**src/rtl/seq_det_pkg.sv**
```systemverilog
// Shared constants for the programmable sequence detector: active-low
// 7-segment hex glyphs and the power-up detector configuration.
package seq_det_pkg;

  // {g,f,e,d,c,b,a}, segment lit when 0
  localparam logic [6:0] SEG_HEX_0 = 7'b1000000;
  localparam logic [6:0] SEG_HEX_1 = 7'b1111001;
  localparam logic [6:0] SEG_HEX_2 = 7'b0100100;
  localparam logic [6:0] SEG_HEX_3 = 7'b0110000;
  localparam logic [6:0] SEG_HEX_4 = 7'b0011001;
  localparam logic [6:0] SEG_HEX_5 = 7'b0010010;
  localparam logic [6:0] SEG_HEX_6 = 7'b0000010;
  localparam logic [6:0] SEG_HEX_7 = 7'b1111000;
  localparam logic [6:0] SEG_HEX_8 = 7'b0000000;
  localparam logic [6:0] SEG_HEX_9 = 7'b0010000;
  localparam logic [6:0] SEG_HEX_A = 7'b0001000;
  localparam logic [6:0] SEG_HEX_B = 7'b0000011;
  localparam logic [6:0] SEG_HEX_C = 7'b1000110;
  localparam logic [6:0] SEG_HEX_D = 7'b0100001;
  localparam logic [6:0] SEG_HEX_E = 7'b0000110;
  localparam logic [6:0] SEG_HEX_F = 7'b0001110;
  localparam logic [6:0] SEG_BLANK = 7'b1111111;

  // Power-up behaviour matches the legacy fixed "101" overlapping detector
  localparam int   DEF_PATTERN = 5;
  localparam int   DEF_LEN     = 3;
  localparam logic DEF_OVERLAP = 1'b1;

endpackage

```
**src/rtl/seq_detector_prog_if.sv**
```systemverilog
// Serial data, configuration and status bundle of the sequence detector.
interface seq_detector_prog_if #(
  parameter int MAX_LEN = 8,
  parameter int CNT_W   = 8,
  parameter int LEN_W   = $clog2(MAX_LEN + 1)
);
  logic               serial_in;
  logic               in_valid;
  logic               cfg_load;
  logic [MAX_LEN-1:0] cfg_pattern;
  logic [LEN_W-1:0]   cfg_len;
  logic               cfg_overlap;
  logic               detected;
  logic [CNT_W-1:0]   match_count;
  logic               count_sat;
  logic               cfg_err;
  logic [6:0]         seg_out;

  modport master (
    output serial_in, in_valid, cfg_load, cfg_pattern, cfg_len, cfg_overlap,
    input  detected, match_count, count_sat, cfg_err, seg_out
  );

  modport slave (
    input  serial_in, in_valid, cfg_load, cfg_pattern, cfg_len, cfg_overlap,
    output detected, match_count, count_sat, cfg_err, seg_out
  );
endinterface

```
**src/rtl/seq_detector_prog_hex_to_seg7.sv**
```systemverilog
// Combinational hex digit to active-low 7-segment decoder.
module hex_to_seg7
  import seq_det_pkg::*;
(
  input  logic [3:0] hex,
  output logic [6:0] seg
);

  always_comb begin
    seg = SEG_BLANK;
    unique case (hex)
      4'h0: seg = SEG_HEX_0;
      4'h1: seg = SEG_HEX_1;
      4'h2: seg = SEG_HEX_2;
      4'h3: seg = SEG_HEX_3;
      4'h4: seg = SEG_HEX_4;
      4'h5: seg = SEG_HEX_5;
      4'h6: seg = SEG_HEX_6;
      4'h7: seg = SEG_HEX_7;
      4'h8: seg = SEG_HEX_8;
      4'h9: seg = SEG_HEX_9;
      4'hA: seg = SEG_HEX_A;
      4'hB: seg = SEG_HEX_B;
      4'hC: seg = SEG_HEX_C;
      4'hD: seg = SEG_HEX_D;
      4'hE: seg = SEG_HEX_E;
      4'hF: seg = SEG_HEX_F;
    endcase
  end

endmodule

```
**src/rtl/seq_detector_prog.sv**
```systemverilog
// Runtime-programmable serial pattern detector with a saturating match
// counter shown on an active-low 7-segment hex digit.
module seq_detector_prog
  import seq_det_pkg::*;
#(
  parameter int MAX_LEN = 8,
  parameter int CNT_W   = 8
) (
  input  logic              clk,
  input  logic              rst,
  seq_detector_prog_if.slave bus
);

  localparam int LEN_W = $clog2(MAX_LEN + 1);
  localparam logic [LEN_W-1:0] MAX_LEN_V = LEN_W'(MAX_LEN);
  localparam logic [CNT_W-1:0] CNT_MAX   = '1;

  logic [MAX_LEN-1:0] act_pattern, act_pattern_n;
  logic [LEN_W-1:0]   act_len, act_len_n;
  logic               act_overlap, act_overlap_n;
  logic [MAX_LEN-1:0] history, history_n, hist_shift;
  logic [LEN_W-1:0]   bits_seen, bits_seen_n, seen_inc;
  logic               detected_q, detected_n;
  logic [CNT_W-1:0]   cnt_q, cnt_n;
  logic               sat_q, sat_n;
  logic               err_q, err_n;
  logic [6:0]         seg_q, seg_n;
  logic               cfg_ok, match;

  function automatic logic [MAX_LEN-1:0] len_mask(input logic [LEN_W-1:0] len);
    logic [MAX_LEN-1:0] m;
    for (int i = 0; i < MAX_LEN; i++) m[i] = (i < int'(len));
    return m;
  endfunction

  always_comb begin
    hist_shift = {history[MAX_LEN-2:0], bus.serial_in};
    seen_inc   = (bits_seen == MAX_LEN_V) ? bits_seen : bits_seen + 1'b1;
    cfg_ok     = (bus.cfg_len != '0) && (bus.cfg_len <= MAX_LEN_V);
    // bits_seen gate stops a match against zero-filled history after a clear
    match      = (seen_inc >= act_len) &&
                 ((hist_shift & len_mask(act_len)) == act_pattern);
  end

  always_comb begin
    act_pattern_n = act_pattern;
    act_len_n     = act_len;
    act_overlap_n = act_overlap;
    history_n     = history;
    bits_seen_n   = bits_seen;
    detected_n    = 1'b0;
    cnt_n         = cnt_q;
    sat_n         = sat_q;
    err_n         = err_q;

    if (bus.cfg_load) begin
      history_n   = '0;
      bits_seen_n = '0;
      cnt_n       = '0;
      sat_n       = 1'b0;
      err_n       = !cfg_ok;
      if (cfg_ok) begin
        act_pattern_n = bus.cfg_pattern & len_mask(bus.cfg_len);
        act_len_n     = bus.cfg_len;
        act_overlap_n = bus.cfg_overlap;
      end
    end else if (bus.in_valid) begin
      history_n   = hist_shift;
      bits_seen_n = seen_inc;
      if (match) begin
        detected_n = 1'b1;
        if (cnt_q != CNT_MAX) cnt_n = cnt_q + 1'b1;
        if (!act_overlap) bits_seen_n = '0;
      end
      sat_n = sat_q | (cnt_n == CNT_MAX);
    end
  end

  // Decode the next count so the display lands in the same edge as the count
  hex_to_seg7 u_hex_to_seg7 (
    .hex (cnt_n[3:0]),
    .seg (seg_n)
  );

  always_ff @(posedge clk or posedge rst) begin
    if (rst) begin
      act_pattern <= MAX_LEN'(DEF_PATTERN);
      act_len     <= LEN_W'(DEF_LEN);
      act_overlap <= DEF_OVERLAP;
      history     <= '0;
      bits_seen   <= '0;
      detected_q  <= 1'b0;
      cnt_q       <= '0;
      sat_q       <= 1'b0;
      err_q       <= 1'b0;
      seg_q       <= SEG_HEX_0;
    end else begin
      act_pattern <= act_pattern_n;
      act_len     <= act_len_n;
      act_overlap <= act_overlap_n;
      history     <= history_n;
      bits_seen   <= bits_seen_n;
      detected_q  <= detected_n;
      cnt_q       <= cnt_n;
      sat_q       <= sat_n;
      err_q       <= err_n;
      seg_q       <= seg_n;
    end
  end

  assign bus.detected    = detected_q;
  assign bus.match_count = cnt_q;
  assign bus.count_sat   = sat_q;
  assign bus.cfg_err     = err_q;
  assign bus.seg_out     = seg_q;

endmodule

```
**src/flat_wrapper.sv**
```systemverilog
// flat-port wrapper written by rule: the top's interface ports become plain ports
module seq_detector_prog_flat import seq_det_pkg::*;
#(
  parameter int MAX_LEN = 8,
  parameter int CNT_W   = 8
)
  (clk, rst, bus_serial_in, bus_in_valid, bus_cfg_load, bus_cfg_pattern, bus_cfg_len, bus_cfg_overlap, bus_detected, bus_match_count, bus_count_sat, bus_cfg_err, bus_seg_out);
  seq_detector_prog_if #(.MAX_LEN(MAX_LEN), .CNT_W(CNT_W)) bus_i ();
  input  logic clk;
  input  logic rst;
  input wire logic [$bits(bus_i.serial_in)-1:0] bus_serial_in;
  input wire logic [$bits(bus_i.in_valid)-1:0] bus_in_valid;
  input wire logic [$bits(bus_i.cfg_load)-1:0] bus_cfg_load;
  input wire logic [$bits(bus_i.cfg_pattern)-1:0] bus_cfg_pattern;
  input wire logic [$bits(bus_i.cfg_len)-1:0] bus_cfg_len;
  input wire logic [$bits(bus_i.cfg_overlap)-1:0] bus_cfg_overlap;
  output wire logic [$bits(bus_i.detected)-1:0] bus_detected;
  output wire logic [$bits(bus_i.match_count)-1:0] bus_match_count;
  output wire logic [$bits(bus_i.count_sat)-1:0] bus_count_sat;
  output wire logic [$bits(bus_i.cfg_err)-1:0] bus_cfg_err;
  output wire logic [$bits(bus_i.seg_out)-1:0] bus_seg_out;
  assign bus_i.serial_in = bus_serial_in;
  assign bus_i.in_valid = bus_in_valid;
  assign bus_i.cfg_load = bus_cfg_load;
  assign bus_i.cfg_pattern = bus_cfg_pattern;
  assign bus_i.cfg_len = bus_cfg_len;
  assign bus_i.cfg_overlap = bus_cfg_overlap;
  assign bus_detected = bus_i.detected;
  assign bus_match_count = bus_i.match_count;
  assign bus_count_sat = bus_i.count_sat;
  assign bus_cfg_err = bus_i.cfg_err;
  assign bus_seg_out = bus_i.seg_out;
  seq_detector_prog #(.MAX_LEN(MAX_LEN), .CNT_W(CNT_W)) u_core (.clk(clk), .rst(rst), .bus(bus_i));
endmodule
```
**config.mk**
```make
export PLATFORM = ihp-sg13g2
export DESIGN_NAME = seq_detector_prog_flat
export DESIGN_NICKNAME = d
export VERILOG_FILES = /design/src/rtl/seq_det_pkg.sv /design/src/rtl/seq_detector_prog_if.sv /design/src/rtl/seq_detector_prog_hex_to_seg7.sv /design/src/rtl/seq_detector_prog.sv /design/src/flat_wrapper.sv
export SDC_FILE = /design/constraint.sdc
export NUM_CORES = 1
export LEC_CHECK = 0
export BUFFER_PORTS_ARGS = -buffer_cell sg13g2_buf_2
export CAP_MARGIN = 20
export CORE_MARGIN = 20
export CORE_UTILIZATION = 45
export DETAILED_ROUTE_END_ITERATION = 16
export GPL_TIMING_DRIVEN = 0
export PLACE_DENSITY = 0.66
export SYNTH_ARGS = -nofsm -noshare
export SYNTH_HDL_FRONTEND = slang
export SYNTH_SLANG_ARGS = --single-unit
export TNS_END_PERCENT = 20
```
**constraint.sdc**
```tcl
create_clock -name clk -period 2.55 [get_ports clk]
set_input_delay 0.255 -clock clk [delete_from_list [all_inputs] [get_ports clk]]
set_output_delay 0.255 -clock clk [all_outputs]
set_load 0.01 [all_outputs]
```
==> flow_metrics.env, run 1 <==
export IMPL_ctsResizeCount=0
export IMPL_synth_top_area_share_pct=46.79
export IMPL_clk_path_buf_depth=2
export IMPL_final_net_count=373
export IMPL_core_rowCount=25
export IMPL_first_global_vias=2200
export IMPL_synthesis_area_um2=4398
export IMPL_fin_crit_sh_pct=89.13
export IMPL_final_setup_skew_ns=0.006035
export IMPL_number_of_buffers_inserted_to_repair_setup_after_cts=0
export IMPL_cts_root_buf="sg13g2_buf_4"
export IMPL_synthesis_yosys_warnings=1
export IMPL_setup_viol=0
export IMPL_mappedNetlistNets=309
export IMPL_grt_overflow_total=0
export IMPL_count_of_unique_library_cells_instantiated_by_yosys=33
export IMPL_n_tap_cell=0
export IMPL_avgRoutedWirePerCell_um=23.63
export IMPL_synth_area_leaders="sg13g2_dfrbpq_1 47%, sg13g2_o21ai_1 7.8%, sg13g2_nand2_1 7.1%"
export IMPL_initial_core_util_pct=47.30
export IMPL_run_status="complete, no violations"
export IMPL_worst_setup_hold_path_clk_slew_ns=0.05
export IMPL_io_pins=36
export IMPL_antenna_found_initial=0
export IMPL_cp_required_ns=2.66
export IMPL_leakage_uw=0.2849
export IMPL_yosys_most_used_dff="sg13g2_dfrbpq_1"
export IMPL_peakVddDrop_mv=2.207
export IMPL_fmax_mhz=440.0
export IMPL_cap_violations=0
export IMPL_worstSetupStartpointType="flip-flop"
export IMPL_setup_repair_after_global_routing_missed_its_margin="no"
export IMPL_netlist_instances=291
export IMPL_clock_sinks=42
export IMPL_drv_fanout=0
export IMPL_yosysMostFrequentCell="sg13g2_nand2_1"
export IMPL_holdCritStartpoint="bus_cfg_pattern[0]"
export IMPL_netlist_top_cells_count="43 x sg13g2_nand2_1, 42 x sg13g2_dfrbpq_1, 38 x sg13g2_o21ai_1, 18 x sg13g2_a21oi_1, 18 x sg13g2_nor2_1"
export IMPL_syn_area_per_cell_um2=15.11
export IMPL_grt_start_max_net_pins=9
export IMPL_drive_gt1_share_pct=16.71
export IMPL_post_dp_hpwl_um=6480
export IMPL_htree_levels=3
export IMPL_area_overhead_vs_synth_pct=13.90
export IMPL_regToRegStartpoint="u_core.bits_seen[0]"
export IMPL_post_route_min_period_ns=2.273
export IMPL_routed_wirelength_um=8482
export IMPL_path_max_fanout=8
export IMPL_die_width_um=138.9
export IMPL_grt_pass1_wl_um=13310
export IMPL_tritoncts="done"
export IMPL_report_final_hold_viol_count=0
export IMPL_post_dp_cell_area_um2=4846
export IMPL_global_route_usage_total_pct=6.128
export IMPL_fp_dieArea_um2=19280
export IMPL_first_pass_iters=4
export IMPL_insertion_delay_ns=0.23
export IMPL_yosysTopAreaCell="sg13g2_dfrbpq_1"
export IMPL_ant_nets=0
export IMPL_maxSlewHeadroom_pct=86.35
export IMPL_detailedRoute_firstIterationViolations=145
export IMPL_yosysSeqAreaShare_pct=46.79
export IMPL_criticalPathCategory="reg2reg"
export IMPL_die_y_um=138.9
export IMPL_via_count=2185
export IMPL_place_gp_congestion=0.4994
export IMPL_cellPowerDensity_nw_per_um2=280.0
export IMPL_arrival_ns=2.39
export IMPL_drv_slew=0
export IMPL_core_area_um2=9299
export IMPL_class_of_the_most_critical_hold_timing_path="in2reg"
export IMPL_tightestPinTransition_ns=0.3421
export IMPL_cts_made_buffers=9
export IMPL_final_design_area_no_fill_um2=5010
export IMPL_crit_start="u_core.bits_seen[0]"
export IMPL_ys_seq_elements=42
export IMPL_detailed_route_vias_per_instance=6.086
export IMPL_worst_setup_path_end_kind="flip-flop"
export IMPL_setup_tns_ns=0
export IMPL_antenna_diode_count=0
export IMPL_remaining_drcs=0
export IMPL_numPortBuffers=35
export IMPL_cts_hold_buf=0
-- metrics by stage --
stage                     util [%]  setup slack, ns  std cells  hold slack, ns  total power (uW)
after floorplan                  -           0.8921        291          0.2622              1065
after global placement       50.71           0.6228        326          0.2760              1108
after detailed placement     52.12           0.2924        344          0.2803              1119
after CTS                    53.87           0.2718        359          0.1501              1410
after global routing         53.87          0.07741        359          0.1421              1456
final                        53.87           0.2773        359          0.1564              1403
-- sequential cells by signal (all words and copies together), names as in the netlist --
name	cells
u_core.act_len	4
u_core.bus.count_sat	1
u_core.act_overlap	1
u_core.history	7
u_core.bits_seen	4
u_core.bus.match_count	8
u_core.bus.cfg_err	1
u_core.bus.detected	1
u_core.act_pattern	8
u_core.bus.seg_out	7
-- final cells by class --
class / count / area, um^2
Inverter: 18 / 99.79
Fill cell: 559 / 4289
Sequential cell: 42 / 2058
Buffer: 16 / 196.0
Multi-Input combinational cell: 215 / 2045
Clock inverter: 6 / 32.66
Clock buffer: 9 / 130.6
Timing Repair Buffer: 53 / 448.2
-- cell usage in the layout, fill, tap and decap left out, types with 3 or more instances in the layout --
cell type | synthesis | layout
sg13g2_a221oi_1 | 5 | 5
sg13g2_nor3_1 | 7 | 7
sg13g2_nand2_1 | 43 | 43
sg13g2_a22oi_1 | 9 | 9
sg13g2_xnor2_1 | 7 | 7
sg13g2_or2_1 | 5 | 5
sg13g2_buf_1 | 6 | 24
sg13g2_nand3_1 | 16 | 16
sg13g2_a21oi_1 | 18 | 18
sg13g2_inv_1 | 17 | 23
sg13g2_buf_2 | 2 | 37
sg13g2_o21ai_1 | 38 | 38
sg13g2_nor2b_1 | 11 | 11
sg13g2_nand2b_1 | 4 | 4
sg13g2_and2_1 | 6 | 6
sg13g2_or4_1 | 4 | 4
sg13g2_a21o_1 | 7 | 7
sg13g2_buf_4 | 6 | 15
sg13g2_xor2_1 | 3 | 3
sg13g2_nor2_1 | 18 | 18
sg13g2_dfrbpq_1 | 42 | 42
-- path summary, 6_finish.rpt --
| check | depth (start not counted) | endpoint | slack, ns |
|---|---|---|---|
| worst max-delay path | 14 | u_core.bus.seg_out[1] | 0.28 |
| worst min-delay path | 2 | u_core.act_pattern[0] | 0.16 |
| worst max register to register | 14 | u_core.bus.seg_out[1] | 0.28 |
| worst min register to register | 2 | u_core.bus.count_sat | 0.29 |
| max in group asynchronous | 5 | u_core.act_pattern[6] | 1.62 |
| min in group asynchronous | 3 | u_core.bus.match_count[7] | 0.39 |
-- logic make-up after synthesis --
group	count (synthesis)	share of synthesized area, %
buffers and inverters	34	6.725
DFF	42	46.79
muxes	2	0.8251
xor gates and xnor gates	10	3.301
AOI/OAI and AO/OA	78	17.77
and+or+nand+nor	125	24.59
-- power breakdown --
part	internal (uW)	switching, uW
registers	935	25.2
clock network	137	159
logic	62.2	84.2
total	1130	268
-- layer usage --
metal	vias up	GRT usage (%)	routed length [um]
Metal1	1165	-	-
Metal2	971	15.32	4463
Metal3	49	9.851	3801
Metal4	0	0	216
Metal5	-	0	0
-- worst max-delay path, stage by stage (launching register included) --
cell and delay [ns]:
sg13g2_dfrbpq_1 0.18, sg13g2_buf_4 0.08, sg13g2_buf_1 0.14, sg13g2_nand3_1 0.16
sg13g2_xnor2_1 0.13, sg13g2_a221oi_1 0.15, sg13g2_buf_8 0.11, sg13g2_buf_1 0.13
sg13g2_or4_1 0.24, sg13g2_a221oi_1 0.22, sg13g2_buf_4 0.15, sg13g2_buf_1 0.16
sg13g2_nor2b_2 0.16, sg13g2_nand3_1 0.09, sg13g2_nand3_1 0.05
No activity file was read; power rests on OpenSTA's default activity.
==> run 2, diff against run 1 <==
--- a/config.mk
+++ b/config.mk
@@ -7,6 +7,7 @@
 export LEC_CHECK = 0
 export BUFFER_PORTS_ARGS = -buffer_cell sg13g2_buf_2
 export CAP_MARGIN = 20
+export CORE_ASPECT_RATIO = 1.25
 export CORE_MARGIN = 20
 export CORE_UTILIZATION = 45
 export DETAILED_ROUTE_END_ITERATION = 16
==> flow_metrics.env, run 2 (same netlist as run 1, synthesis figures left out) <==
export IMPL_run_status="complete, no violations"
export IMPL_via_count=2178
export IMPL_insertion_delay_ns=0.23
export IMPL_filler_cell_count=554
export IMPL_arrival_ns=2.45
export IMPL_fp_dieArea_um2=19330
export IMPL_n_tap_cell=0
export IMPL_setup_repair_after_global_routing_missed_its_margin="no"
export IMPL_proportion_of_total_power_due_to_net_switching_pct=18.92
export IMPL_ctsResizeCount=0
export IMPL_report_final_hold_viol_count=0
export IMPL_peakVddDrop_mv=5.575
export IMPL_detailedRoute_firstIterationViolations=106
export IMPL_detailed_route_vias_per_instance=6.084
export IMPL_initial_core_util_pct=47.31
export IMPL_worstSetupStartpointType="flip-flop"
export IMPL_setup_tns_ns=0
export IMPL_io_pins=36
export IMPL_tritoncts="done"
export IMPL_core_area_um2=9297
export IMPL_numPortBuffers=35
export IMPL_path_common_cell="sg13g2_buf_1"
export IMPL_number_of_buffers_inserted_to_repair_setup_after_cts=0
export IMPL_first_global_vias=2129
export IMPL_ant_nets=0
export IMPL_remaining_drcs=0
export IMPL_critical_path_max_stage_delay_ns=0.25
export IMPL_grt_start_max_net_pins=9
export IMPL_post_dp_hpwl_um=6711
export IMPL_mostFrequentLayoutCell="sg13g2_nand2_1"
export IMPL_grt_overflow_total=0
export IMPL_maxSlewHeadroom_pct=87.67
export IMPL_place_gp_congestion=0.4965
export IMPL_crit_family="buffers and inverters"
export IMPL_tightestPinTransition_ns=0.3093
export IMPL_final_setup_skew_ns=0.01027
export IMPL_antenna_found_initial=0
export IMPL_switching_power_uw=264.7
export IMPL_antenna_diode_count=0
export IMPL_cts_made_buffers=9
export IMPL_setup_viol=0
export IMPL_leakage_uw=0.2860
export IMPL_power_share_sequential_pct=68.7
export IMPL_cts_root_buf="sg13g2_buf_4"
export IMPL_final_net_count=372
export IMPL_cp_num_buf_inv=6
export IMPL_die_width_um=128.4
export IMPL_first_pass_iters=4
export IMPL_cts_hold_buf=0
export IMPL_htree_levels=3
export IMPL_grt_pass1_wl_um=13770
export IMPL_drv_fanout=0
export IMPL_post_route_min_period_ns=2.348
export IMPL_worst_setup_path_end_kind="flip-flop"
export IMPL_drive_gt1_share_pct=16.76
export IMPL_area_sequential_um2=2058
export IMPL_logic_gate_share_of_total_power_pct=10.5
export IMPL_worst_setup_hold_path_clk_slew_ns=0.05
export IMPL_cap_violations=0
export IMPL_instances_no_fill=358
export IMPL_class_of_the_most_critical_hold_timing_path="in2reg"
export IMPL_drv_slew=0
export IMPL_avgRoutedWirePerCell_um=24.23
export IMPL_p_clk_share_pct=20.8
export IMPL_area_overhead_vs_synth_pct=13.74
export IMPL_routed_wirelength_um=8673
export IMPL_die_y_um=150.5
export IMPL_criticalPathCategory="reg2reg"
export IMPL_core_rowCount=28
export IMPL_place_detailed_instances=343
export IMPL_total_area_of_multi_input_combinational_cells_um2=2045
export IMPL_fin_crit_sh_pct=92.09
export IMPL_clk_path_buf_depth=2
export IMPL_clock_sinks=42
export IMPL_worst_path_max_delay_cell="sg13g2_or4_1"
export IMPL_crit_chain="buf_4 -> buf_1 -> nand3_1 -> xnor2_1 -> a221oi_1 -> buf_8 -> buf_1 -> or4_1 -> a221oi_1 -> buf_4 -> buf_1 -> nor2b_1 -> o21ai_1 -> nand3_1"
export IMPL_cp_required_ns=2.65
export IMPL_path_max_fanout=8
export IMPL_fmax_mhz=425.8
export IMPL_power_internal_uw=1134
export IMPL_most_common_layout_cells="43 x sg13g2_nand2_1, 42 x sg13g2_dfrbpq_1, 38 x sg13g2_o21ai_1"
export IMPL_cellPowerDensity_nw_per_um2=279.6
export IMPL_global_route_usage_total_pct=6.524
[run 2: path summary, 6_finish.rpt]
path / from / to / slack (ns) / cells past startpoint
max in group asynchronous: rst / u_core.act_len[2] / 1.73 / 4
min reg2reg: u_core.bus.count_sat / u_core.bus.count_sat / 0.29 / 2
max reg2reg: u_core.bits_seen[0] / u_core.bus.seg_out[3] / 0.20 / 14
max: u_core.bits_seen[0] / u_core.bus.seg_out[3] / 0.20 / 14
min: bus_cfg_pattern[0] / u_core.act_pattern[0] / 0.17 / 2
min in group asynchronous: rst / u_core.bus.seg_out[0] / 0.49 / 3
[run 2: area by class of cell]
cell class	count	share of cell area [%]
repair buffers	52	8.814
inverters	18	1.995
multi-input cells	215	40.88
clock inverters	6	0.6529
clock buffers	9	2.612
flip-flops and latches	42	41.13
plain buffers	16	3.917
[run 2: metal layers]
metal	wire length (um)	GRT usage, %	part of all wire (%)
Metal2	5074	18.12	59
Metal3	3372	9.081	39
Metal4	227	0	2.6
Metal5	0	0	0
[run 2: power by group through the flow]
stage                     logic [uW]  clock network (uW)  registers, uW
after global placement           135                   0            973
after global routing             164                 327            964
after CTS                        146                 299            960
after detailed placement         145                   0            973
final                            147                 291            961
after floorplan                  101                   0            964
[run 2: stage by stage]
| stage | setup WS (ns) | power, uW | hold WS, ns | util [%] | area, um^2 |
|---|---|---|---|---|---|
| 3_5_place_dp | 0.2360 | 1118 | 0.2801 | 52.05 | 4839 |
| 4_1_cts | 0.2179 | 1406 | 0.1633 | 53.81 | 5002 |
| 6_report | 0.2016 | 1399 | 0.1707 | 53.81 | 5002 |
| 3_3_place_gp | 0.5704 | 1109 | 0.2784 | 50.72 | 4716 |
| 2_1_floorplan | 0.8921 | 1065 | 0.2622 | - | 4398 |
| 5_1_grt | 0.04343 | 1456 | 0.1603 | 53.81 | 5002 |
[run 2: worst register-to-register path, stage delays in order, from the launching register on]
cell             delay (ns)
sg13g2_dfrbpq_1        0.18
sg13g2_buf_4           0.08
sg13g2_buf_1           0.14
sg13g2_nand3_1         0.16
sg13g2_xnor2_1         0.12
sg13g2_a221oi_1        0.14
sg13g2_buf_8           0.11
sg13g2_buf_1           0.13
sg13g2_or4_1           0.25
sg13g2_a221oi_1        0.25
sg13g2_buf_4           0.17
sg13g2_buf_1           0.15
sg13g2_nor2b_1         0.08
sg13g2_o21ai_1         0.13
sg13g2_nand3_1         0.13
==> run 3, diff against run 2 <==
--- a/config.mk
+++ b/config.mk
@@ -12,7 +12,7 @@
 export CORE_UTILIZATION = 45
 export DETAILED_ROUTE_END_ITERATION = 16
 export GPL_TIMING_DRIVEN = 0
-export PLACE_DENSITY = 0.66
+export PLACE_DENSITY_LB_ADDON = 0.25
 export SYNTH_ARGS = -nofsm -noshare
 export SYNTH_HDL_FRONTEND = slang
 export SYNTH_SLANG_ARGS = --single-unit
==> flow_metrics.env, run 3 (same netlist as run 1, synthesis figures left out) <==
export IMPL_run_status="complete, no violations"
export IMPL_min_delay_path_depth=2
export IMPL_avgRoutedWirePerCell_um=23.54
export IMPL_routed_wirelength_um=8452
export IMPL_path_max_fanout=8
export IMPL_metal3_wirelength_um=3277
export IMPL_peakVddDrop_mv=1.638
export IMPL_numPortBuffers=35
export IMPL_grt_start_max_net_pins=9
export IMPL_cts_root_buf="sg13g2_buf_4"
export IMPL_drv_fanout=0
export IMPL_leakage_uw=0.2896
export IMPL_insertion_delay_ns=0.23
export IMPL_core_rowCount=28
export IMPL_die_width_um=128.4
export IMPL_worst_setup_hold_path_clk_slew_ns=0.05
export IMPL_detailedRoute_firstIterationViolations=110
export IMPL_metal4_length_um=284
export IMPL_n_tap_cell=0
export IMPL_drv_slew=0
export IMPL_route_top_layer_used="Metal4"
export IMPL_post_dp_hpwl_um=6663
export IMPL_cts_hold_buf=0
export IMPL_ctsResizeCount=0
export IMPL_worst_setup_path_end_kind="flip-flop"
export IMPL_detailed_route_vias_per_instance=6.053
export IMPL_total_power_uw=1397
export IMPL_grt_overflow_total=0
export IMPL_grt_pass1_wl_um=13290
export IMPL_area_overhead_vs_synth_pct=13.90
export IMPL_setup_viol=0
export IMPL_cts_made_buffers=9
export IMPL_maxSlewHeadroom_pct=88.30
export IMPL_ant_nets=0
export IMPL_htree_levels=3
export IMPL_most_common_layout_cells="43 x sg13g2_nand2_1, 42 x sg13g2_dfrbpq_1, 38 x sg13g2_o21ai_1"
export IMPL_post_route_min_period_ns=2.291
export IMPL_mostFrequentLayoutCell="sg13g2_nand2_1"
export IMPL_regToRegStartpoint="u_core.bits_seen[0]"
export IMPL_fmax_mhz=436.5
export IMPL_clk_path_buf_depth=2
export IMPL_global_route_usage_total_pct=6.294
export IMPL_setup_tns_ns=0
export IMPL_regToRegSetupSlack_ns=0.26
export IMPL_class_of_the_most_critical_hold_timing_path="in2reg"
export IMPL_die_y_um=150.5
export IMPL_place_gp_congestion=0.4909
export IMPL_preCtsSetupSlack_ns=0.2388
export IMPL_worstSetupStartpointType="flip-flop"
export IMPL_timing_hold_worst_endpoint="u_core.act_pattern[0]"
export IMPL_arrival_ns=2.39
export IMPL_remaining_drcs=0
export IMPL_final_setup_skew_ns=0.005437
export IMPL_initial_core_util_pct=47.31
export IMPL_drive_gt1_share_pct=16.71
export IMPL_timing_reg2reg_worst_path_depth=14
export IMPL_detail_route_wirelength_metal2_um=4891
export IMPL_critical_r2r_capture="u_core.bus.seg_out[3]"
export IMPL_finalHoldWorstSlack_ns=0.1656
export IMPL_antenna_diode_count=0
export IMPL_tritoncts="done"
export IMPL_cellPowerDensity_nw_per_um2=278.9
export IMPL_number_of_buffers_inserted_to_repair_setup_after_cts=0
export IMPL_antenna_found_initial=0
export IMPL_io_pins=36
export IMPL_core_area_um2=9297
export IMPL_first_global_vias=2179
export IMPL_cap_violations=0
export IMPL_final_setup_worst_slack_ns=0.2590
export IMPL_tightestPinTransition_ns=0.2934
export IMPL_clock_sinks=42
export IMPL_setup_repair_after_global_routing_missed_its_margin="no"
export IMPL_final_net_count=373
export IMPL_via_count=2173
export IMPL_criticalPathCategory="reg2reg"
export IMPL_cp_required_ns=2.65
export IMPL_first_pass_iters=4
export IMPL_holdCritStartpoint="bus_cfg_pattern[0]"
export IMPL_fp_dieArea_um2=19330
export IMPL_fin_crit_sh_pct=89.84
export IMPL_report_final_hold_viol_count=0
[run 3: changes by cell type in the layout (fill, tap and decap cells not counted)]
cell and change:
sg13g2_buf_1 +1
[run 3: through the flow]
stage               util, %  area (um^2)  std cells
global route          53.88         5010        359
finish                53.88         5010        359
floorplan                 -         4398        291
detailed placement    52.13         4846        344
global placement      50.72         4716        326
CTS                   53.88         5010        359
[run 3: where the power goes]
| group | internal [uW] | switching (uW) |
|---|---|---|
| Combinational | 62.2 | 82.8 |
| Sequential | 935 | 26.4 |
| Clock | 137 | 153 |
| Total | 1130 | 263 |
[run 3: how the worst max path moves through the flow]
stage	start	end	slack (ns)	cells past startpoint
detailed placement	u_core.bits_seen[0]	u_core.bus.seg_out[3]	0.24	14
CTS	u_core.bits_seen[0]	u_core.bus.seg_out[3]	0.24	14
global route	u_core.bits_seen[0]	u_core.bus.seg_out[3]	0.08	14
finish	u_core.bits_seen[0]	u_core.bus.seg_out[3]	0.26	14
floorplan	u_core.act_len[2]	u_core.bus.seg_out[3]	0.89	12
global placement	u_core.act_len[2]	u_core.bus.seg_out[3]	0.62	11
[run 3: area by class of cell]
| class | instances | area [um^2] |
|---|---|---|
| sequential | 42 | 2058 |
| clock buffer | 9 | 130.6 |
| multi-input combinational | 215 | 2045 |
| buffer | 16 | 196.0 |
| fill | 544 | 4287 |
| clock inverter | 6 | 32.66 |
| inverter | 18 | 99.79 |
| timing repair buffer | 53 | 448.2 |
[run 3: routing by layer]
| metal | vias to the layer above | GRT usage, % |
|---|---|---|
| Metal1 | 1169 | - |
| Metal2 | 962 | 17.31 |
| Metal3 | 42 | 8.742 |
| Metal4 | 0 | 0.1970 |
| Metal5 | - | 0 |
[run 3: critical path: stages (launching register included)]
cell             delay (ns)
sg13g2_dfrbpq_1        0.18
sg13g2_buf_4           0.08
sg13g2_buf_1           0.15
sg13g2_nand3_1         0.16
sg13g2_xnor2_1         0.13
sg13g2_a221oi_1        0.14
sg13g2_buf_8           0.11
sg13g2_buf_1           0.14
sg13g2_or4_1           0.25
sg13g2_a221oi_1        0.21
sg13g2_buf_4           0.15
sg13g2_buf_1           0.15
sg13g2_nor2b_1         0.08
sg13g2_o21ai_1         0.13
sg13g2_nand3_1         0.11
